$ cat config.mk
export PLATFORM = ihp-sg13g2
export DESIGN_NAME = req_encoder_flat
export DESIGN_NICKNAME = d
export VERILOG_FILES = /design/src/rtl/enc_pkg.sv /design/src/rtl/req_encoder_if.sv /design/src/rtl/prio_pick.sv /design/src/rtl/req_encoder.sv /design/src/flat_wrapper.sv
export SDC_FILE = /design/constraint.sdc
export NUM_CORES = 1
export LEC_CHECK = 0
export BUFFER_PORTS_ARGS = -buffer_cell sg13g2_buf_2
export CAP_MARGIN = 20
export CORE_AREA = 22 22 85 88
export DETAILED_ROUTE_END_ITERATION = 8
export DIE_AREA = 0 0 107 110
export GPL_ROUTABILITY_DRIVEN = 0
export SLEW_MARGIN = 15
export SYNTH_ARGS = -nofsm -noshare
export SYNTH_HDL_FRONTEND = slang
export SYNTH_SLANG_ARGS = --single-unit
$ cat constraint.sdc
create_clock -name clk -period 1.05 [get_ports clk]
set_input_delay 0.1575 -clock clk [delete_from_list [all_inputs] [get_ports clk]]
set_output_delay 0.1575 -clock clk [all_outputs]
set_load 0.01 [all_outputs]
$ cat src/rtl/enc_pkg.sv
`default_nettype none
// +----------------------------------------------------------------------+
// | enc_pkg : shared types and helpers for the req_encoder slice          |
// | Revision: 1.0                                                         |
// +----------------------------------------------------------------------+
package enc_pkg;

  localparam int N_DEFAULT = 4;
  localparam int ONEHOT_W  = 32;

  typedef enum logic [0:0] {
    IDLE = 1'b0,
    HOLD = 1'b1
  } state_t;

  function automatic logic [ONEHOT_W-1:0] onehot(input logic [4:0] idx);
    logic [ONEHOT_W-1:0] v;
    v      = '0;
    v[idx] = 1'b1;
    return v;
  endfunction

endpackage
`default_nettype wire

$ cat src/rtl/req_encoder_if.sv
`default_nettype none
// +----------------------------------------------------------------------+
// | req_encoder_if : request/grant bus between sources and req_encoder    |
// | Revision: 1.0                                                         |
// +----------------------------------------------------------------------+
interface req_encoder_if #(
  parameter int N = enc_pkg::N_DEFAULT
);
  localparam int W = $clog2(N);

  logic [N-1:0] Din;
  logic         Enable;
  logic [W-1:0] Dout;
  logic         valid;
  logic         ready;
  logic [N-1:0] pending;

  modport master (
    output Din, Enable, ready,
    input  Dout, valid, pending
  );

  modport slave (
    input  Din, Enable, ready,
    output Dout, valid, pending
  );
endinterface
`default_nettype wire

$ cat src/rtl/prio_pick.sv
`default_nettype none
// +----------------------------------------------------------------------+
// | prio_pick : find-first-set over N bits, searching upward from start   |
// | Revision: 1.0                                                         |
// +----------------------------------------------------------------------+
module prio_pick #(
  parameter int N = 4,
  parameter int W = $clog2(N)
) (
  input  logic [N-1:0] req,
  input  logic [W-1:0] start,
  output logic [W-1:0] idx,
  output logic         any
);

  // Scan from farthest to nearest so the closest set bit to start wins;
  // W-bit index arithmetic wraps N-1 -> 0 because N is a power of two.
  always_comb begin
    idx = '0;
    any = 1'b0;
    for (int k = N - 1; k >= 0; k--) begin
      if (req[start + W'(k)]) begin
        idx = start + W'(k);
        any = 1'b1;
      end
    end
  end

endmodule
`default_nettype wire

$ cat src/rtl/req_encoder.sv
`default_nettype none
// +----------------------------------------------------------------------+
// | req_encoder : pending-request capture and valid/ready index encoder   |
// | Optional: ROUND_ROBIN_EN selects rotating priority (default: fixed)   |
// | Revision: 1.0                                                         |
// +----------------------------------------------------------------------+
module req_encoder
  import enc_pkg::*;
#(
  parameter int N = N_DEFAULT
) (
  input  logic         clk,
  input  logic         rst_n,
  req_encoder_if.slave bus
);

  localparam int W = $clog2(N);

  state_t       r_state;
  state_t       w_next;
  logic [N-1:0] r_pend;
  logic [N-1:0] w_held;
  logic [N-1:0] w_mask;
  logic [N-1:0] w_clr;
  logic [W-1:0] r_dout;
  logic [W-1:0] w_idx;
  logic [W-1:0] w_start;
  logic         w_any;
  logic         w_load;
  logic         w_valid;

`ifdef ROUND_ROBIN_EN
  logic [W-1:0] r_ptr;

  always_ff @(posedge clk or negedge rst_n) begin
    if (!rst_n) begin
      r_ptr <= '0;
    end else if (w_load) begin
      r_ptr <= w_idx + W'(1);
    end
  end

  assign w_start = r_ptr;
`else
  assign w_start = '0;
`endif

  // The index being held is excluded so a re-request of it waits a turn.
  assign w_held = (r_state == HOLD) ? N'(onehot(5'(r_dout))) : '0;
  assign w_mask = r_pend & ~w_held;

  prio_pick #(
    .N (N),
    .W (W)
  ) u_pick (
    .req   (w_mask),
    .start (w_start),
    .idx   (w_idx),
    .any   (w_any)
  );

  always_ff @(posedge clk or negedge rst_n) begin
    if (!rst_n) begin
      r_state <= IDLE;
    end else begin
      r_state <= w_next;
    end
  end

  always_comb begin
    w_next = r_state;
    case (r_state)
      IDLE: if (w_any) w_next = HOLD;
      HOLD: if (bus.ready && !w_any) w_next = IDLE;
    endcase
  end

  always_comb begin
    w_load  = 1'b0;
    w_valid = 1'b0;
    case (r_state)
      IDLE: w_load = w_any;
      HOLD: begin
        w_valid = 1'b1;
        w_load  = bus.ready & w_any;
      end
    endcase
  end

  assign w_clr = w_load ? N'(onehot(5'(w_idx))) : '0;

  // Set is applied after clear, so a same-cycle re-request survives.
  always_ff @(posedge clk or negedge rst_n) begin
    if (!rst_n) begin
      r_pend <= '0;
      r_dout <= '0;
    end else begin
      r_pend <= (r_pend & ~w_clr) | (bus.Din & {N{bus.Enable}});
      if (w_load) begin
        r_dout <= w_idx;
      end
    end
  end

  assign bus.Dout    = r_dout;
  assign bus.valid   = w_valid;
  assign bus.pending = r_pend;

endmodule
`default_nettype wire

$ cat src/flat_wrapper.sv
// flat-port wrapper written by rule: the top's interface ports become plain ports
module req_encoder_flat import enc_pkg::*;
#(
  parameter int N = N_DEFAULT
)
  (clk, rst_n, bus_Din, bus_Enable, bus_ready, bus_Dout, bus_valid, bus_pending);
  req_encoder_if #(.N(N)) bus_i ();
  input  logic clk;
  input  logic rst_n;
  input wire logic [$bits(bus_i.Din)-1:0] bus_Din;
  input wire logic [$bits(bus_i.Enable)-1:0] bus_Enable;
  input wire logic [$bits(bus_i.ready)-1:0] bus_ready;
  output wire logic [$bits(bus_i.Dout)-1:0] bus_Dout;
  output wire logic [$bits(bus_i.valid)-1:0] bus_valid;
  output wire logic [$bits(bus_i.pending)-1:0] bus_pending;
  assign bus_i.Din = bus_Din;
  assign bus_i.Enable = bus_Enable;
  assign bus_i.ready = bus_ready;
  assign bus_Dout = bus_i.Dout;
  assign bus_valid = bus_i.valid;
  assign bus_pending = bus_i.pending;
  req_encoder #(.N(N)) u_core (.clk(clk), .rst_n(rst_n), .bus(bus_i));
endmodule
# --- Yosys cells after proc, flatten, opt, wreduce, memory -nomap -nowiden ---
# Cells that the tools add are included.
classes:
  n_addsub: 0
  n_mul: 0
  n_div: 0
  n_lt_le_gt_ge: 4
  n_eq_ne: 0
  shifts: 0
  n_mux: 19
  n_bitwise: 8
  reduce_logical: 4
op_table:
  columns: ["cell", "n"]
  rows:
  - ["$and 4x4->4", 3]
  - ["$lt 2x6->1 const B", 2]
  - ["$mux 1", 9]
  - ["$mux 2", 4]
  - ["$mux 4", 2]
  - ["$not 4->4", 2]
  - ["$demux 1 s2", 2]
  - ["$ge 2x1->1 const B", 2]
  - ["$or 4x4->4", 1]
  - ["$pmux 1 s2", 2]
  - ["$logic_and 1x1->1", 3]
  - ["$and 1x1->1", 1]
  - ["$logic_not 1->1", 1]
  - ["$not 1->1", 1]
totals:
  ff_bits: 7
  latchBits: 0
  ramBits: 0
  rom_bits: 0
  input_bits: 8
  output_inout_bits: 7
  word_cells: 38
  n_memories: 0

# --- Longest topological paths before layout ---
# Gate-level depths: netlist of the first run.
logic_depth:
  depth_word: 19
  mapped_depth: 6
  depth_no_buf: 5

# --- Hierarchy ---
# A second synthesis of the first run with hierarchy kept.
hier_totals:
  cells_unflattened: 52
  hier_area_um2: 778.3
by_module_without_submodules:
  columns: ["module", "instances", "cells_each", "area_each_um2", "seq_area_each_um2"]
  rows:
  - ["req_encoder", 1, 39, 644.0, 342.9]
  - ["prio_pick", 1, 13, 134.3, 0.0]

# --- Worst setup path after synthesis of the first run ---
# Ideal clock, no wire load.
synth_path:
  path_kind: "register to register"
  start: "register u_core.r_dout[1] (netlist: u_core.bus.Dout[1])"
  end: "register u_core.r_pend[2] (netlist: u_core.bus.pending[2])"
  arrival_time_ns: 0.790
  setup_slack_ns: 0.142
  stages_incl_launch_ff: 6
  path_buffers: 0
  synth_period_minus_slack_ns: 0.908
  path_cell_list: "dfrbpq_1 -> nand3b_1 -> a21oi_1 -> a221oi_1 -> o21ai_1 -> nand2_1"
synth_via:
  elab_chain_len: 19
  word_cells_on_any_way: 27
  cone_classes: "4 x order compare; 15 x mux; 6 x bitwise; 2 x reduce/logical"
synth_lines:
  columns: ["item", "line_no", "rtl"]
  rows:
  - ["start, declared", "req_encoder.sv:25", "logic [W-1:0] r_dout;"]
  - ["start signal, assigned", "req_encoder.sv:100", "r_dout <= w_idx;"]
  - ["$lt 2x6->1 (implied by the code) / $ge 2x1->1 (equally long branches)", "enc_pkg.sv:19", "v[idx] = 1'b1;"]
  - ["$logic_and 1x1->1 (implied by the code)", "enc_pkg.sv:19", null]
  - ["$mux 1 (implied by the code)", "enc_pkg.sv:19", null]
  - ["$demux 1 s2 *", "enc_pkg.sv:19", null]
  - ["$mux 4 *", "req_encoder.sv:49", "assign w_held = (r_state == HOLD) ? N'(onehot(5'(r_dout))) : '0;"]
  - ["$not 4->4 *", "req_encoder.sv:50", "assign w_mask = r_pend & ~w_held;"]
  - ["$and 4x4->4 *", "req_encoder.sv:50", null]
  - ["$mux 2 (4 in a row)", "prio_pick.sv:22", "if (req[start + W'(k)]) begin"]
  - ["$lt 2x6->1 (implied by the code) / $ge 2x1->1 (equally long branches)", "enc_pkg.sv:19", null]
  - ["$logic_and 1x1->1 (implied by the code)", "enc_pkg.sv:19", null]
  - ["$mux 1 (implied by the code)", "enc_pkg.sv:19", null]
  - ["$demux 1 s2", "enc_pkg.sv:19", null]
  - ["$mux 4 *", "req_encoder.sv:90", "assign w_clr = w_load ? N'(onehot(5'(w_idx))) : '0;"]
  - ["$not 4->4 *", "req_encoder.sv:98", "r_pend <= (r_pend & ~w_clr) | (bus.Din & {N{bus.Enable}});"]
  - ["$and 4x4->4 *", "req_encoder.sv:98", null]
  - ["$or 4x4->4 *", "req_encoder.sv:98", null]
  - ["end signal, assigned", "req_encoder.sv:98", null]
  - ["end, declared", "req_encoder.sv:21", "logic [N-1:0] r_pend;"]
# Mark *: on every way between the ends. The rest lies on a longest branch, timed or not.
# A chain may end at the register's enable or synchronous reset.

# --- Worst setup path after layout of the first run ---
# Same ends and word-level chain as after synthesis.

==> results of run 1 <==
layer usage:
metal   global-route usage, %  up-vias  wire [um]
Metal2                   4.98      191        897
Metal3                   3.95        8        843
Metal4                      0        0         27
Metal5                      0        -          0
Metal1                      -      244          -
cell type report:
| type | instances | area share, % |
|---|---|---|
| inverters | 6 | 3.29 |
| repair buffers | 18 | 15.7 |
| clock buffers | 3 | 2.74 |
| multi-input cells | 43 | 43.0 |
| flip-flops and latches | 7 | 34.7 |
| clock inverters | 1 | 0.548 |
worst max-delay path by stage:
stage / startpoint / to / slack [ns]
floorplan: u_core.bus.Dout[1]$_DFFE_PN0P_ / u_core.bus.pending[2]$_DFF_PN0_ / 0.14
global placement: u_core.bus.Dout[0]$_DFFE_PN0P_ / u_core.bus.Dout[0]$_DFFE_PN0P_ / 0.12
detailed placement: u_core.bus.Dout[1]$_DFFE_PN0P_ / u_core.bus.pending[3]$_DFF_PN0_ / 0.07
CTS: u_core.bus.Dout[0]$_DFFE_PN0P_ / u_core.bus.pending[3]$_DFF_PN0_ / 0.06
global route: u_core.bus.Dout[1]$_DFFE_PN0P_ / u_core.bus.pending[3]$_DFF_PN0_ / 0.009
finish: u_core.bus.Dout[1]$_DFFE_PN0P_ / u_core.bus.pending[2]$_DFF_PN0_ / 0.06
flip-flops by register name, indices dropped and copies added, names as in the netlist:
name and cells:
u_core.r_state 1, u_core.bus.Dout 2, u_core.bus.pending 4
cell families (layout without fill, tap and decap cells):
group           count (synthesis)  in the layout  share of synthesized area (%)
simple gates                   25             25                           26.9
compound gates                 16             16                           19.0
buf+inv                         8             28                           9.40
flops                           7              7                           40.4
mux                             2              2                           4.27
repair_timing:
action                     in CTS  in global routing
setup endpoints to repair       0                  2
hold buffers                    0                  0
gates resized for setup         0                  1
hold endpoints to repair        0                  0
metrics by stage:
stage                     cell area [sq um]  hold slack [ns]  util, %  setup slack, ns
after CTS                               991            0.161     24.5           0.0552
final                                   992            0.165     24.6           0.0649
after global placement                  958            0.321     23.7            0.122
after floorplan                         849            0.251        -            0.142
after global routing                    992            0.152     24.6          0.00890
after detailed placement                958            0.323     23.7           0.0719
cell usage after synthesis (all sizes together):
library cell / instances
buf: 2
nor2: 2
nand2: 8
nand3b: 2
o21ai: 4
nand3: 2
or2: 2
a22oi: 2
dfrbpq: 7
inv: 6
mux2: 2
nand2b: 5
a21o: 2
a21oi: 7
a221oi: 1
nor3: 3
nor2b: 1
critical path: cells and delay by family, from the launching register on:
family / cells / cell delay (ns)
AO/OA/AOI/OAI: 3 / 0.49
flip-flops: 1 / 0.23
AND/OR/NAND/NOR: 2 / 0.15
power by group:
part           switching [uW]  internal (uW)
Sequential                111            513
Clock                    59.6           59.2
Combinational             278            278
Total                     449            850
==> results.toml, run 1 <==
[outcome]
status = "finished clean"

[worst_hold_path]
hold_end = "u_core.bus.pending[3]$_DFF_PN0_"
min_from = "bus_Din[3]"
whs_path_depth = 3
hold_path_class = "input pin to register"

[place]
dp_hpwl_mm = 1.47
dp.cells = 74
io_buffers = 14

[timing]
slew_headroom_pct = 90.1
max_freq_ghz = 1.02
tightest_slew_ns = 0.248
min_period_over_period_pct = 93.8
layout_min_cycle_time_ns = 0.985
drv_fanout = 0
fin_skew_ns = 0.00340
timing.setup.tns_ns = 0
hold_viol = 0
slew_violations = 0
rsz0062_at_grt = "false"
setup-violations-final = 0

[clock_tree]
cts_setup_buffers = 0
clock-sinks = 7
clk_latency_ns = 0.15
clock_path_buffers = 2
clkTransAtPathRegs_ns = 0.05
htreeDepth = 1
cts_buffers = 3
cts_tree = "done"
root_buffer = "buf_2"

[floorplan]
die_area_sq_um = 11800
die_x_um = 107
die_y_um = 110
fp-row-count = 17
start_util_pct = 21.0
taps = 0
top_level_ports = 15
core_area_sq_um = 4040

[yosys]
synthDistinctLibCells = 19
syn_avg_cell_area_sq_um = 14.6
ys_seq_area_share_pct = 40.4
synth_seq_cells = 7
yosysTopAreaCell = "dfrbpq_1"
synthTopCellsByArea = "dfrbpq_1 (40%), a21oi_1 (7.5%), nand2_1 (6.8%)"
yosysTopAreaCellShare_pct = 40.4
netlist_area_sq_um = 849
synth_warnings = 1
synth_cells = 58
synth_nets = 66

[setup_path]
path_cells = "nand3b_1, a21oi_1, a221oi_1, o21ai_1, nand2_1"
critPathKind = "register to register"
arrival_ns = 1.02
path_max_fanout = 6
cp-end-kind = "register"
r2r_cells = 5
critPathLaunchType = "register"
r2r-start = "u_core.bus.Dout[1]$_DFFE_PN0P_"
cp.required_ns = 1.09
slowest_stage = "a221oi_1"
worst_r2r_endpoint = "u_core.bus.pending[2]$_DFF_PN0_"
reg2reg_slack_ns = 0.06
max_stage_delay_ns = 0.27

[global_route]
grt_pass1_vias = 434
antenna_found_initial = 0
grt_pass1_wl_mm = 2.67
grtUsageTotal_pct = 2.21
globalRouteOverflowTotal = 0
grt_max_degree = 9

[final_layout]
final_cell_mix = "buf_2 (17), nand2_1 (8), a21oi_1 (7), inv_1 (7), dfrbpq_1 (6)"
area_growth_pct = 16.9
instances_no_fill = 78
fill_cells = 293
layout_commonest_cell = "buf_2"
drive_gt1_share_pct = 25.6
nNetsFinal = 87
multi_input_area_sq_um = 426
antenna_cells = 0
regArea_sq_um = 345

[power_and_ir_drop]
ir_drop_mv = 5.83
cellPowerDensity_nw_per_um2 = 1310
finalPower_uw = 1300
cellLeakagePower_uw = 0.194

[routing]
wl_per_cell_um = 22.7
vias_per_cell = 5.68
route.vias.total = 443
drc = 0
drtAntennaViolNets = 0
drtIter0Drc = 34
routed_wl_mm = 1.77
drtPass1Iterations = 2

[flow_run]
maxCapViolCount = 0
Note: power is estimated with default switching activity, not from simulation.
==> run 2, diff against run 1 <==
CORE_AREA = 20 20 83 86   (was 22 22 85 88)
DIE_AREA = 0 0 103 106   (was 0 0 107 110)
==> results.toml, run 2 (synthesized netlist as in run 1, its figures left out) <==
[outcome]
status = "finished clean"

[setup_path]
worst_r2r_endpoint = "u_core.bus.pending[2]$_DFF_PN0_"
r2r-start = "u_core.bus.Dout[1]$_DFFE_PN0P_"
arrival_ns = 0.99
critPathLaunchType = "register"
reg2reg_slack_ns = 0.1
path_max_fanout = 6
r2r_cells = 6
critPathKind = "register to register"
max_stage_delay_ns = 0.22
path_cells = "nand3b_1, a21oi_1, a221oi_1, buf_2, o21ai_1, nand2_1"
cp.required_ns = 1.08
cp-end-kind = "register"
crit_family = "compound AO/OA/AOI/OAI gates"
critPathBufInv = 1
slowest_stage = "dfrbpq_1"

[final_layout]
antenna_cells = 0
fill_cells = 268
nNetsFinal = 87
largest_reg_flops = 4
layout_commonest_cell = "buf_2"
drive_gt1_share_pct = 29.5
final_area_sq_um = 998
instances_no_fill = 78
final_cell_mix = "buf_2 (20), nand2_1 (8), a21oi_1 (7), inv_1 (7), dfrbpq_1 (6)"
area_growth_pct = 17.5

[floorplan]
core_area_sq_um = 3770
die_area_sq_um = 10900
fp-row-count = 16
start_util_pct = 22.5
top_level_ports = 15
taps = 0
die_y_um = 106
die_x_um = 103

[place]
dp_hpwl_mm = 1.42
dp.cells = 73
post-place-ws_ns = 0.0680
io_buffers = 14
place_area_sq_um = 951

[worst_hold_path]
min_from = "bus_Din[2]"
whs_path_depth = 3
hold_end = "u_core.bus.pending[2]$_DFF_PN0_"
hold_path_class = "input pin to register"

[global_route]
grt_pass1_vias = 461
grtUsageTotal_pct = 2.49
grt_max_degree = 9
globalRouteOverflowTotal = 0
antenna_found_initial = 0
grt_pass1_wl_mm = 2.82

[power_and_ir_drop]
finalPower_uw = 1310
cellPowerDensity_nw_per_um2 = 1310
ir_drop_mv = 11.0
cellLeakagePower_uw = 0.177

[routing]
drtAntennaViolNets = 0
topRoutingLayerUsed = "Metal3"
metal3WireLength_um = 938
vias_per_cell = 5.62
drtIter0Drc = 41
routed_wl_mm = 1.73
wl_metal2_um = 791
wl_metal4_um = 0
drtPass1Iterations = 4
drc = 0
wl_per_cell_um = 22.2
route.vias.total = 438

[timing]
drv_fanout = 0
min_period_over_period_pct = 90.9
layout_min_cycle_time_ns = 0.955
tightest_slew_ns = 0.166
setup-violations-final = 0
slew_violations = 0
slew_headroom_pct = 93.4
hold_viol = 0
max_freq_ghz = 1.05
setup_slack_ns = 0.0951
timing.hold.ws_ns = 0.166
fin_skew_ns = 0.00352

[clock_tree]
clock-sinks = 7
clkTransAtPathRegs_ns = 0.05
cts_buffers = 3
htreeDepth = 1
clock_path_buffers = 2
root_buffer = "buf_2"
clk_latency_ns = 0.14
cts_tree = "done"
cts_hold_buf = 0

[flow_run]
maxCapViolCount = 0
run 2: cell count changes in the layout (fill, tap and decap cells not counted):
cell   before  now
buf_1       4    1
buf_2      17   20
run 2: power by group:
part | switching (uW) | internal (uW)
combinational | 275 | 293
sequential | 113 | 512
clock | 57.0 | 59.1
run 2: area by class of cell:
class | count | area, sq um | share of cell area, %
clock buffer | 3 | 27.2 | 2.73
clock inverter | 1 | 5.44 | 0.545
inverter | 6 | 32.7 | 3.27
multi-input combinational | 43 | 426 | 42.7
sequential | 7 | 345 | 34.5
timing repair buffer | 18 | 161 | 16.2
run 2: how the worst max path moves through the flow:
stage	from	endpoint	cells after the start
after floorplan	u_core.bus.Dout[1]$_DFFE_PN0P_	u_core.bus.pending[2]$_DFF_PN0_	5
after global placement	u_core.r_state$_DFF_PN0_	u_core.bus.pending[2]$_DFF_PN0_	5
after detailed placement	u_core.bus.Dout[1]$_DFFE_PN0P_	u_core.bus.pending[2]$_DFF_PN0_	5
after CTS	u_core.bus.Dout[1]$_DFFE_PN0P_	u_core.bus.pending[2]$_DFF_PN0_	5
after global routing	u_core.bus.Dout[0]$_DFFE_PN0P_	u_core.bus.pending[2]$_DFF_PN0_	6
final	u_core.bus.Dout[1]$_DFFE_PN0P_	u_core.bus.pending[2]$_DFF_PN0_	6
run 2: timing repair:
| item | in CTS | in global routing |
|---|---|---|
| hold endpoints to repair | 0 | 0 |
| resized for setup | 0 | 3 |
| endpoints found under the setup margin | 0 | 3 |
| setup buffers | 0 | 1 |
run 2: per-layer routing:
metal | up-vias | global-route usage (%)
Metal5 | - | 0
Metal4 | 0 | 0
Metal3 | 0 | 4.71
Metal2 | 196 | 5.29
Metal1 | 242 | -
run 2: tightest hold or removal path: stages:
cell     delay [ns]
buf_2          0.06
nand2_1        0.03
nand2_1        0.04
run 2: through the flow:
stage,setup TNS [ns],util (%)
6_report,0,26.4
5_1_grt,-0.00886,26.4
4_1_cts,0,26.1
3_5_place_dp,0,25.2
3_3_place_gp,0,25.2
2_1_floorplan,0,-
==> run 3, diff against run 2 <==
clock period = 0.8 ns   (was 1.05 ns; I/O delays follow)
==> results.toml, run 3 (synthesized netlist as in run 1, its figures left out) <==
[outcome]
status = "finished with violations"
violations = "negative setup slack"

[setup_path]
critPathLaunchType = "register"
worst_r2r_endpoint = "u_core.bus.Dout[1]$_DFFE_PN0P_"
critPathKind = "register to register"
path_cells = "buf_2, mux2_1, or2_1, nand3_1, buf_1, a21oi_2"
crit_family = "flip-flops"
path_max_fanout = 4
reg2reg_slack_ns = -0.12
r2r-start = "u_core.bus.Dout[0]$_DFFE_PN0P_"
r2r_cells = 6
cp-end-kind = "register"
critPathBufInv = 2
slowest_stage = "dfrbpq_2"
arrival_ns = 0.95
max_stage_delay_ns = 0.21
cp.required_ns = 0.82

[worst_hold_path]
min_from = "bus_Din[3]"
hold_path_class = "input pin to register"
hold_end = "u_core.bus.pending[3]$_DFF_PN0_"
whs_path_depth = 3

[floorplan]
taps = 0
start_util_pct = 22.5
die_x_um = 103
core_area_sq_um = 3770
top_level_ports = 15
die_area_sq_um = 10900
fp-row-count = 16
die_y_um = 106

[power_and_ir_drop]
switching_power_uw = 724
intPower_uw = 1330
p_clk_share_pct = 8.0
ir_drop_mv = 13.1
cellLeakagePower_uw = 0.162
finalPower_uw = 2050
switching_share_pct = 35.2
comb_power_share_pct = 53.8
cellPowerDensity_nw_per_um2 = 1670
seqPwrFrac_pct = 38.2

[timing]
timing.hold.ws_ns = 0.125
hold_viol = 0
slew_violations = 0
drv_fanout = 0
rsz0062_at_grt = "true"
layout_min_cycle_time_ns = 0.922
tightest_slew_ns = 0.217
setup-violations-final = 6
max_freq_ghz = 1.08
min_period_over_period_pct = 115
fin_skew_ns = 0.00989
setup_slack_ns = -0.122
slew_headroom_pct = 91.4

[clock_tree]
htreeDepth = 1
clock-sinks = 7
cts_tree = "done"
clock_path_buffers = 2
cts_hold_buf = 0
cts_buffers = 3
root_buffer = "buf_2"
clk_latency_ns = 0.16
clkTransAtPathRegs_ns = 0.05

[routing]
drtAntennaViolNets = 0
metal3WireLength_mm = 1.02
drtPass1Iterations = 4
wl_metal2_mm = 1.07
route.vias.total = 547
wl_metal4_um = 12
routed_wl_mm = 2.10
vias_per_cell = 5.31
wl_per_cell_um = 20.4
drc = 0
drtIter0Drc = 38

[final_layout]
layout_commonest_cell = "buf_2"
antenna_cells = 0
area_growth_pct = 44.4
nNetsFinal = 112
final_cell_mix = "buf_2 (24), buf_1 (22), nand2_1 (7), inv_1 (7)"
drive_gt1_share_pct = 35.0
fill_cells = 269
largest_reg_flops = 4

[global_route]
globalRouteOverflowTotal = 0
grtUsageTotal_pct = 2.88
grt_pass1_vias = 590
grt_pass1_wl_mm = 3.44
grt_max_degree = 8
antenna_found_initial = 0

[place]
dp_hpwl_mm = 1.59
io_buffers = 14

[flow_run]
maxCapViolCount = 0
## run 3: cell types whose count changed in the layout (fill, tap and decap cells not counted), sizes merged
cell  previous run  this run
buf             21        46
## run 3: timing repair
item                                    CTS  global route
setup buffers                             1             3
pin swaps                                 5             6
endpoints found under the setup margin    6             6
resized for setup                         7             1
## run 3: per-layer routing
metal   track usage, %  part of all wire, %  vias up
Metal2            6.67                   51      250
Metal1               -                    -      295
Metal5               0                    0        -
Metal3            5.07                   49        2
Metal4               0                 0.57        0
## run 3: final cells by class
type                            instances  area (sq um)  share of cell area [%]
Multi-Input combinational cell         43           461                    37.6
Clock inverter                          1          5.44                   0.444
Sequential cell                         7           350                    28.6
Clock buffer                            3          27.2                    2.22
Inverter                                6          32.7                    2.66
Timing Repair Buffer                   43           350                    28.6
## run 3: power by group through the flow
stage          Combinational (uW)  Clock, uW  Sequential, uW
2_1_floorplan                 531          0             824
3_5_place_dp                 1030          0             778
4_1_cts                      1080        164             783
6_report                     1110        164             784
3_3_place_gp                 1010          0             769
5_1_grt                      1220        180             805
## run 3: worst min-delay path: stages
cell and delay, ns:
buf_2 0.06, nand2_1 0.04, nand2_1 0.04
## run 3: per-stage QoR
| step | area, sq um | util (%) | worst slack [ns] | instances | TNS, ns |
|---|---|---|---|---|---|
| 2_1_floorplan | 855 | - | -0.0731 | 58 | -0.169 |
| 3_3_place_gp | 1150 | 30.5 | -0.0874 | 98 | -0.311 |
| 3_5_place_dp | 1150 | 30.5 | -0.0967 | 98 | -0.383 |
| 4_1_cts | 1200 | 31.9 | -0.107 | 101 | -0.434 |
| 5_1_grt | 1230 | 32.5 | -0.161 | 103 | -0.698 |
| 6_report | 1230 | 32.5 | -0.122 | 103 | -0.442 |
## run 3: worst max-delay path by stage
stage,slack [ns],to,cells past startpoint,start
after global routing,-0.16,u_core.bus.Dout[1]$_DFFE_PN0P_,6,u_core.bus.Dout[0]$_DFFE_PN0P_
after floorplan,-0.07,u_core.bus.Dout[0]$_DFFE_PN0P_,6,u_core.bus.Dout[0]$_DFFE_PN0P_
final,-0.12,u_core.bus.Dout[1]$_DFFE_PN0P_,6,u_core.bus.Dout[0]$_DFFE_PN0P_
after detailed placement,-0.1,u_core.bus.Dout[0]$_DFFE_PN0P_,6,u_core.r_state$_DFF_PN0_
after CTS,-0.11,u_core.bus.Dout[0]$_DFFE_PN0P_,6,u_core.bus.Dout[0]$_DFFE_PN0P_
after global placement,-0.09,u_core.bus.Dout[0]$_DFFE_PN0P_,6,u_core.r_state$_DFF_PN0_
